==> src/rtl/id_pkg.sv <==
// id_pkg: shared widths, opcodes, ALU_OP encodings and control bundle for the decode stage
package id_pkg;
    localparam int DATA_W  = 32;
    localparam int REG_CNT = 32;
    localparam int RADDR_W = 5;

    localparam logic [5:0] OP_RTYPE = 6'h00;
    localparam logic [5:0] OP_LW    = 6'h23;
    localparam logic [5:0] OP_SW    = 6'h2B;
    localparam logic [5:0] OP_BEQ   = 6'h04;
    localparam logic [5:0] OP_ADDI  = 6'h08;
    localparam logic [5:0] OP_J     = 6'h02;

    localparam logic [1:0] ALU_ADD   = 2'b00;
    localparam logic [1:0] ALU_SUB   = 2'b01;
    localparam logic [1:0] ALU_FUNCT = 2'b10;

    typedef struct packed {
        logic       reg_write;
        logic       reg_dst;
        logic       alu_src;
        logic       mem_read;
        logic       mem_write;
        logic       mem_to_reg;
        logic       branch;
        logic       jump;
        logic [1:0] alu_op;
    } ctrl_t;
endpackage

==> src/rtl/id_reg_file.sv <==
// reg_file: 32x32 register file, two async read ports, one sync write port, r0 hardwired to zero; WB_BYPASS_EN adds write-through reads
module reg_file #(
    parameter int DATA_W  = id_pkg::DATA_W,
    parameter int REG_CNT = id_pkg::REG_CNT,
    parameter int RADDR_W = id_pkg::RADDR_W
) (
    input  logic               clk,
    input  logic               reset_n,
    input  logic               we,
    input  logic [RADDR_W-1:0] waddr,
    input  logic [DATA_W-1:0]  wdata,
    input  logic [RADDR_W-1:0] raddr_a,
    input  logic [RADDR_W-1:0] raddr_b,
    output logic [DATA_W-1:0]  rdata_a,
    output logic [DATA_W-1:0]  rdata_b
);
    logic [DATA_W-1:0] regs_q [REG_CNT];
    logic [DATA_W-1:0] regs_d [REG_CNT];
    logic              wr_live;

    assign wr_live = we && (waddr != '0);

    // next register contents: one entry updated per write, r0 never touched
    always_comb begin
        regs_d = regs_q;
        if (wr_live) regs_d[waddr] = wdata;
    end

    // storage, cleared immediately by reset so no in-flight write survives
    always_ff @(posedge clk or negedge reset_n) begin
        if (!reset_n) regs_q <= '{default: '0};
        else          regs_q <= regs_d;
    end

`ifdef WB_BYPASS_EN
    assign rdata_a = (raddr_a == '0) ? '0 : (wr_live && waddr == raddr_a) ? wdata : regs_q[raddr_a];
    assign rdata_b = (raddr_b == '0) ? '0 : (wr_live && waddr == raddr_b) ? wdata : regs_q[raddr_b];
`else
    assign rdata_a = (raddr_a == '0) ? '0 : regs_q[raddr_a];
    assign rdata_b = (raddr_b == '0) ? '0 : regs_q[raddr_b];
`endif
endmodule

==> src/rtl/id_stage.sv <==
// id_stage: IF/ID pipeline register with stall/flush, MIPS field/control decode and register-file read (WB_BYPASS_EN enables write-through reads)
module id_stage #(
    parameter int DATA_W  = id_pkg::DATA_W,
    parameter int REG_CNT = id_pkg::REG_CNT,
    parameter int RADDR_W = id_pkg::RADDR_W
) (
    input  logic               clk,
    input  logic               reset_n,
    input  logic [DATA_W-1:0]  if_instr,
    input  logic [DATA_W-1:0]  if_pc,
    input  logic               if_valid,
    input  logic               stall,
    input  logic               flush,
    input  logic               wb_en,
    input  logic [RADDR_W-1:0] wb_addr,
    input  logic [DATA_W-1:0]  wb_data,
    output logic               id_valid,
    output logic [DATA_W-1:0]  id_pc_plus4,
    output logic [DATA_W-1:0]  rs_data,
    output logic [DATA_W-1:0]  rt_data,
    output logic [DATA_W-1:0]  imm_sext,
    output logic [RADDR_W-1:0] rs_addr,
    output logic [RADDR_W-1:0] rt_addr,
    output logic [RADDR_W-1:0] rd_addr,
    output logic [4:0]         shamt,
    output logic [5:0]         funct,
    output logic [DATA_W-1:0]  jump_target,
    output logic               reg_write,
    output logic               reg_dst,
    output logic               alu_src,
    output logic               mem_read,
    output logic               mem_write,
    output logic               mem_to_reg,
    output logic               branch,
    output logic               jump,
    output logic [1:0]         alu_op,
    output logic               illegal
);
    import id_pkg::*;

    logic [DATA_W-1:0] instr_q, instr_d;
    logic [DATA_W-1:0] pc_q, pc_d;
    logic              valid_q, valid_d;
    ctrl_t             ctrl;
    logic              ill;

    // IF/ID next state: flush squashes to a NOP bubble and beats stall
    always_comb begin
        instr_d = instr_q;
        pc_d    = pc_q;
        valid_d = valid_q;
        if (flush) begin
            instr_d = '0;
            valid_d = 1'b0;
        end else if (!stall) begin
            instr_d = if_instr;
            pc_d    = if_pc;
            valid_d = if_valid;
        end
    end

    // IF/ID register, reset to an invalid NOP at pc 0
    always_ff @(posedge clk or negedge reset_n) begin
        if (!reset_n) begin
            instr_q <= '0;
            pc_q    <= '0;
            valid_q <= 1'b0;
        end else begin
            instr_q <= instr_d;
            pc_q    <= pc_d;
            valid_q <= valid_d;
        end
    end

    // opcode decode; a bubble drives every control low and is never illegal
    always_comb begin
        ctrl = '0;
        ill  = 1'b0;
        if (valid_q) begin
            case (instr_q[31:26])
                OP_RTYPE: begin
                    ctrl.reg_write = 1'b1;
                    ctrl.reg_dst   = 1'b1;
                    ctrl.alu_op    = ALU_FUNCT;
                end
                OP_LW: begin
                    ctrl.reg_write  = 1'b1;
                    ctrl.alu_src    = 1'b1;
                    ctrl.mem_read   = 1'b1;
                    ctrl.mem_to_reg = 1'b1;
                    ctrl.alu_op     = ALU_ADD;
                end
                OP_SW: begin
                    ctrl.alu_src   = 1'b1;
                    ctrl.mem_write = 1'b1;
                    ctrl.alu_op    = ALU_ADD;
                end
                OP_BEQ: begin
                    ctrl.branch = 1'b1;
                    ctrl.alu_op = ALU_SUB;
                end
                OP_ADDI: begin
                    ctrl.reg_write = 1'b1;
                    ctrl.alu_src   = 1'b1;
                    ctrl.alu_op    = ALU_ADD;
                end
                OP_J:    ctrl.jump = 1'b1;
                default: ill = 1'b1;
            endcase
        end
    end

    assign id_valid    = valid_q;
    assign id_pc_plus4 = pc_q + DATA_W'(4);
    assign rs_addr     = instr_q[25:21];
    assign rt_addr     = instr_q[20:16];
    assign rd_addr     = instr_q[15:11];
    assign shamt       = instr_q[10:6];
    assign funct       = instr_q[5:0];
    assign imm_sext    = {{(DATA_W-16){instr_q[15]}}, instr_q[15:0]};
    assign jump_target = {id_pc_plus4[31:28], instr_q[25:0], 2'b00};
    assign reg_write   = ctrl.reg_write;
    assign reg_dst     = ctrl.reg_dst;
    assign alu_src     = ctrl.alu_src;
    assign mem_read    = ctrl.mem_read;
    assign mem_write   = ctrl.mem_write;
    assign mem_to_reg  = ctrl.mem_to_reg;
    assign branch      = ctrl.branch;
    assign jump        = ctrl.jump;
    assign alu_op      = ctrl.alu_op;
    assign illegal     = ill;

    reg_file #(
        .DATA_W (DATA_W),
        .REG_CNT(REG_CNT),
        .RADDR_W(RADDR_W)
    ) u_rf (
        .clk    (clk),
        .reset_n(reset_n),
        .we     (wb_en),
        .waddr  (wb_addr),
        .wdata  (wb_data),
        .raddr_a(rs_addr),
        .raddr_b(rt_addr),
        .rdata_a(rs_data),
        .rdata_b(rt_data)
    );
endmodule

==> config.mk <==
export PLATFORM = asap7
export DESIGN_NAME = id_stage
export DESIGN_NICKNAME = d
export VERILOG_FILES = /design/src/rtl/id_pkg.sv /design/src/rtl/id_reg_file.sv /design/src/rtl/id_stage.sv
export SDC_FILE = /design/constraint.sdc
export NUM_CORES = 2
export LEC_CHECK = 0
export BUFFER_PORTS_ARGS = -buffer_cell BUFx2_ASAP7_75t_R
export CORE_MARGIN = 1
export CORE_UTILIZATION = 45
export CORNER = WC
export DETAILED_ROUTE_END_ITERATION = 6
export GPL_TIMING_DRIVEN = 0
export PLACE_DENSITY = 0.73
export RECOVER_POWER = 100
export REMOVE_ABC_BUFFERS = 1
export SKIP_CTS_REPAIR_TIMING = 1
export SLEW_MARGIN = 5
export SYNTH_ARGS = -nofsm -noshare
export SYNTH_HDL_FRONTEND = slang
export SYNTH_SLANG_ARGS = --single-unit
==> constraint.sdc <==
# times in ps, capacitances in fF
create_clock -name clk -period 710 [get_ports clk]
set_input_delay 213 -clock clk [delete_from_list [all_inputs] [get_ports clk]]
set_output_delay 213 -clock clk [all_outputs]
set_load 1 [all_outputs]
After elaboration in Yosys (flattened, before gate mapping)
Cells that the tools add are included.
{ "word_totals": {"ff_bits": 1089, "latch_bits": 0, "ram_bits": 0, "rom_bits": 0, "input_bits": 107, "output_inout_bits": 198, "word_cells": 87, "memories": 0} }
{ "classes": {"add_sub_neg": 1, "n_mul": 0, "n_div": 0, "n_lt_le_gt_ge": 4, "eq_ne": 6, "n_shift": 0, "n_mux": 26, "bitwise": 5, "reduce_logical": 10} }
{ "ops": {"columns": ["op", "n"], "rows": [
  ["bitwise mux 1024 bit", 1],
  ["binary-select mux 32 bit (select 5 bit)", 2],
  ["two-way mux 32 bit", 9],
  ["demux 32 bit (select 5 bit)", 1],
  ["adder 32 x 3 -> 32 bit (second input constant)", 1],
  [">= comparator 6 bit (second input constant)", 3],
  ["NOT 5 -> 6 bit", 3],
  ["== test 6 bit (second input constant)", 2],
  ["two-way mux 1 bit", 11],
  ["logical NOT 5 bit", 2],
  ["two-way mux 10 bit", 1],
  ["== test 6 x 2 -> 1 bit (second input constant)", 1],
  ["== test 6 x 3 -> 1 bit (second input constant)", 1],
  ["== test 6 x 4 -> 1 bit (second input constant)", 1],
  ["logical NOT 6 bit", 1],
  ["less-than comparator 6 x 1 -> 1 bit (second input constant)", 1],
  ["OR reduction 3 bit", 2],
  ["OR reduction 6 bit", 1],
  ["nonzero test 5 bit", 1],
  ["one-hot mux 2 bit (2 select lines)", 1],
  ["logical AND 1 bit", 2],
  ["inequality test 2 x 1 -> 1 bit (second input constant)", 1],
  ["NOT 1 bit", 2],
  ["AND reduction 2 bit", 1]
]} }

Longest topological paths before layout
{ "depth": {"ltp_word": 6, "depth_mapped": 9, "depth_no_buf": 6} }

Cells and area by module
Synthesis repeated with hierarchy kept, for this count alone.
{ "unflattened": {"hier_cells": 7415, "hier_area_um2": 978.755} }
{ "by_module_without_submodules": {"columns": ["mod", "instances", "cells_per_inst", "area_each_um2", "seq_area_each_um2"], "rows": [
  ["reg_file", 1, 6944, 919.721, 376.047],
  ["id_stage", 1, 471, 59.034, 24.640]
]} }

Worst setup path after synthesis
No wires, ideal clock.
{ "synth_timing": {"path_kind": "register -> output", "startpoint": "reg pc_q[2]", "endpoint": "out jump_target[31]", "arrival_ps": 591.3, "slack_ps": -94.3, "stages_incl_launch_ff": 9, "n_path_buf": 2, "path_cell_list": "DFFASRHQNx1 OR5x1 BUFx3 OR3x2 OR3x1 OR4x1 OR4x1 XOR2x2 BUFx2"} }
{ "synth_via": {"elab_chain_len": 1} }
{ "synth_lines": {"columns": ["element", "line", "source"], "rows": [
  ["start: declaration", "id_stage.sv:42", "logic [DATA_W-1:0] pc_q, pc_d;"],
  ["start signal: assignment", "id_stage.sv:70", "pc_q <= pc_d;"],
  ["adder 32 x 3 -> 32 bit", "id_stage.sv:114", "assign id_pc_plus4 = pc_q + DATA_W'(4);"],
  ["end: declaration", "id_stage.sv:27", "output logic [DATA_W-1:0] jump_target,"]
]} }
Every way passes these cells.

Final worst setup path
{ "layout_timing": {"startpoint": "reg instr_q[17]", "endpoint": "out rt_data[26]"} }
{ "layout_via": {"elab_chain_len": 5, "word_cells_on_any_way": 6, "classes_between": "mux (4); bitwise (1); reduce/logical (1)"} }
{ "layout_lines": {"columns": ["element", "line", "source"], "rows": [
  ["start: declaration", "id_stage.sv:41", "logic [DATA_W-1:0] instr_q, instr_d;"],
  ["start signal: assignment", "id_stage.sv:69", "instr_q <= instr_d;"],
  ["NOT 5 -> 6 bit (implied by the code)", "id_reg_file.sv:40", "assign rdata_b = (raddr_b == '0) ? '0 : regs_q[raddr_b];"],
  ["binary-select mux 32 bit (select 5 bit)", "id_reg_file.sv:40", null],
  ["two-way mux 32 bit (implied by the code) (2 in a row)", "id_reg_file.sv:40", null],
  ["two-way mux 32 bit (*)", "id_reg_file.sv:40", null],
  ["end: declaration", "id_stage.sv:20", "output logic [DATA_W-1:0] rt_data,"]
]} }
Mark *: on every way between the ends. The rest lies on a longest branch, timed or not. The select of a mux whose other input is x is not followed.

==> impl_metrics.toml <==
[outcome]
run_status = "complete, but fails checks"
violations = "max-slew violations, negative setup slack"

[place]
dp_cells = 8998
gp_congestion = 0.558
dp_hpwl_um = 19400
portBuffers = 302

[critical_path]
r2r-start = "instr_q[17]"
r2r-end = "instr_q[17]"
cp-start-kind = "register"
arrival_ps = 908
critPathLaunch = "instr_q[17]"
slowest_stage = "DFFASRHQNx1"
slowest_delay_ps = 95
critical_path_required_ps = 497
crit_path_frequent_cell = "BUFx12f"
ff2ff_setup_slack_ps = 167
critPathCaptureType = "output port"
reg2reg_depth = 15
crit_fanout = 8
worst-setup-path-type = "reg2out"
worstPathCellList = "BUFx6f, BUFx12f, BUFx12f, BUFx12f, BUFx12f, BUFx12f, BUFx12f, BUFx12f, BUFx12f, BUFx12f, BUFx12f, BUFx12f, BUFx12f, BUFx12f, BUFx12f, OA211x2, OR3x1, OA211x2, OA33x2, BUFx3"

[drt]
ant_nets = 0
route.m3.wl_um = 13900
viasPerCell = 8.26
drt_iter0_drc = 2474
vias = 79300
wl_m4_um = 5420
drc = 0
post_drt_wl_per_cell_um = 2.97
firstDrtPassIters = 7
route.layer.m2.wl_um = 8390
finalWirelength_um = 28500

[sta]
slew_headroom_pct = -36.1
worst_slack_ps = -411
holdWs_ps = 76.1
finalHoldViolations = 0
tns_ps = -122971
max_clock_freq_ghz = 0.892
post-route-period-util_pct = 158
period_minus_slack_ps = 1121
rsz0062_at_grt = "yes"
setup_viol = 765
worst_pin_slew_ps = 436
slew_viol_final = 227
fin_skew_ps = 0

[grt]
grt_pass1_vias = 65700
gr-total-overflow = 0
grt_usage_pct = 13.2
grt_max_degree = 69
grt_pass1_wl_um = 38900

[clocking]
cts_made_buffers = 59
htreeDepth = 2
cts_sinks = 1057
cts.clk_slew.worst_paths_ps = 24
cts_tree = "built"
root_buffer = "BUFx16f"
cts_buffer_depth = 3
clk-insertion-delay-late_ps = 133

[die]
rows = 170
io_pins = 305
die_w_um = 48.2
initial_utilization_pct = 45.3
design.core.area_um2 = 2120
die_h_um = 48.2
die_area_um2 = 2320

[synth]
postSynthAreaPerCell_um2 = 0.130
yosysUniqueCellTypes = 28
ys_warn_count = 1
synth_fa_ha_area_share_pct = 0
synth_simple_gate_area_share_pct = 22.3
postSynthCellCount = 7410
seq_area_frac_synth_pct = 41.8
synth_xor_area_share_pct = 0.368
synth_seq_cells = 1057
synth-compound-area-share_pct = 27.0
syn_area_um2 = 960
synth_comb_area_leader = "compound AO/OA/AOI/OAI gates"

[finish]
drive_gt1_share_pct = 29.8
final_cell_count_no_fill = 9608
final_nets = 9240
final_cell_mix = "AO21x1 (1,342), NOR2x1 (1,102), DFFASRHQNx1 (1,057), TIEHIx1 (1,057), NAND2x1 (887)"
antennaDiodeCount = 0
areaGrowthSynthToFinish_pct = 21.3
layout_commonest_cell = "AO21x1"

[power]
power_density_nw_per_um2 = 4300
leakage_nw = 12700
ir_drop_v = 0.00260

[flow_run]
drv_cap = 0

[hold_path]
hp-class = "in2async"
[power by group]
group	switching [mW]	internal [mW]	total (mW)
registers	0.335	1.70	2.04
logic	0.690	0.974	1.67
clock network	0.500	0.786	1.29
total	1.53	3.46	5.00
[cells in the mapped netlist]
master	n	area share [%]
AND2x2	102	0.93
AND3x1	53	0.48
AND4x1	16	0.17
AO21x1	1342	12
AO221x1	26	0.39
AO32x1	31	0.38
AOI21x1	33	0.40
BUFx2	817	6.2
BUFx3	2	0.018
BUFx4	1	0.011
DFFASRHQNx1	1057	42
INVx1	519	2.4
NAND2x1	890	8.1
NOR2x1	1103	10
OA211x2	821	10
OA21x2	221	2.4
OA33x2	12	0.18
OAI21x1	8	0.097
OAI22x1	64	0.97
OR2x2	9	0.082
OR3x1	216	2.0
OR3x2	1	0.011
OR4x1	24	0.26
OR5x1	18	0.22
TIEHIx1	1	0.0046
TIELOx1	1	0.0046
XNOR2x2	2	0.033
XOR2x2	20	0.33
[how the worst max path moves through the flow]
stage	slack [ps]	end
after floorplan	-8671	rs_data[10]
after global placement	-11021	rs_data[4]
after detailed placement	-377	rt_data[26]
after CTS	-542	rt_data[26]
after global routing	-430	rt_data[26]
final	-411	rt_data[26]
[registers in the layout, summed over array words and instances (netlist names)]
| signal | count |
|---|---|
| id_valid | 1 |
| u_rf.regs_q | 992 |
| instr_q | 32 |
| pc_q | 32 |
[per-stage QoR]
stage	cell area, um^2	utilization, %	setup slack (ps)	power, mW
final	1160	55.0	-411	5.00
after global routing	1160	55.0	-430	5.13
after CTS	1120	52.9	-542	4.88
after detailed placement	1090	51.3	-377	3.61
after global placement	981	46.3	-11021	4.09
after floorplan	946	-	-8671	3.63
[worst max-delay path: cells and delay by family, from the launching register on]
family	cells	cell delay [ps]
flops	1	95
simple gates	1	48
compound gates	3	166
buf+inv	16	446
[per-layer routing]
layer,share of wire [%],track usage [%],vias to the layer above
M7,0.039,0,-
M2,29,32.1,43500
M1,-,-,27300
M4,19,3.33,598
M3,49,27.1,7940
M5,2.8,2.23,15
M6,0.042,0,7
[kinds of logic after synthesis]
logic type | after synthesis
compound gates | 2558
xor+xnor | 22
buf+inv | 1339
flops | 1057
other cells | 2
simple gates | 2432
[layout make-up]
cell class,count,area [um^2]
clock buffers,97,31.8
clock inverters,13,1.17
fillers,9692,952
inverters,519,23.7
multi-input cells,5012,477
flip-flops and latches,1057,401
well taps,426,12.4
tie cells,1059,46.3
repair buffers,1421,171
repair inverters,4,0.539
Note: power is estimated with default switching activity, not from simulation.
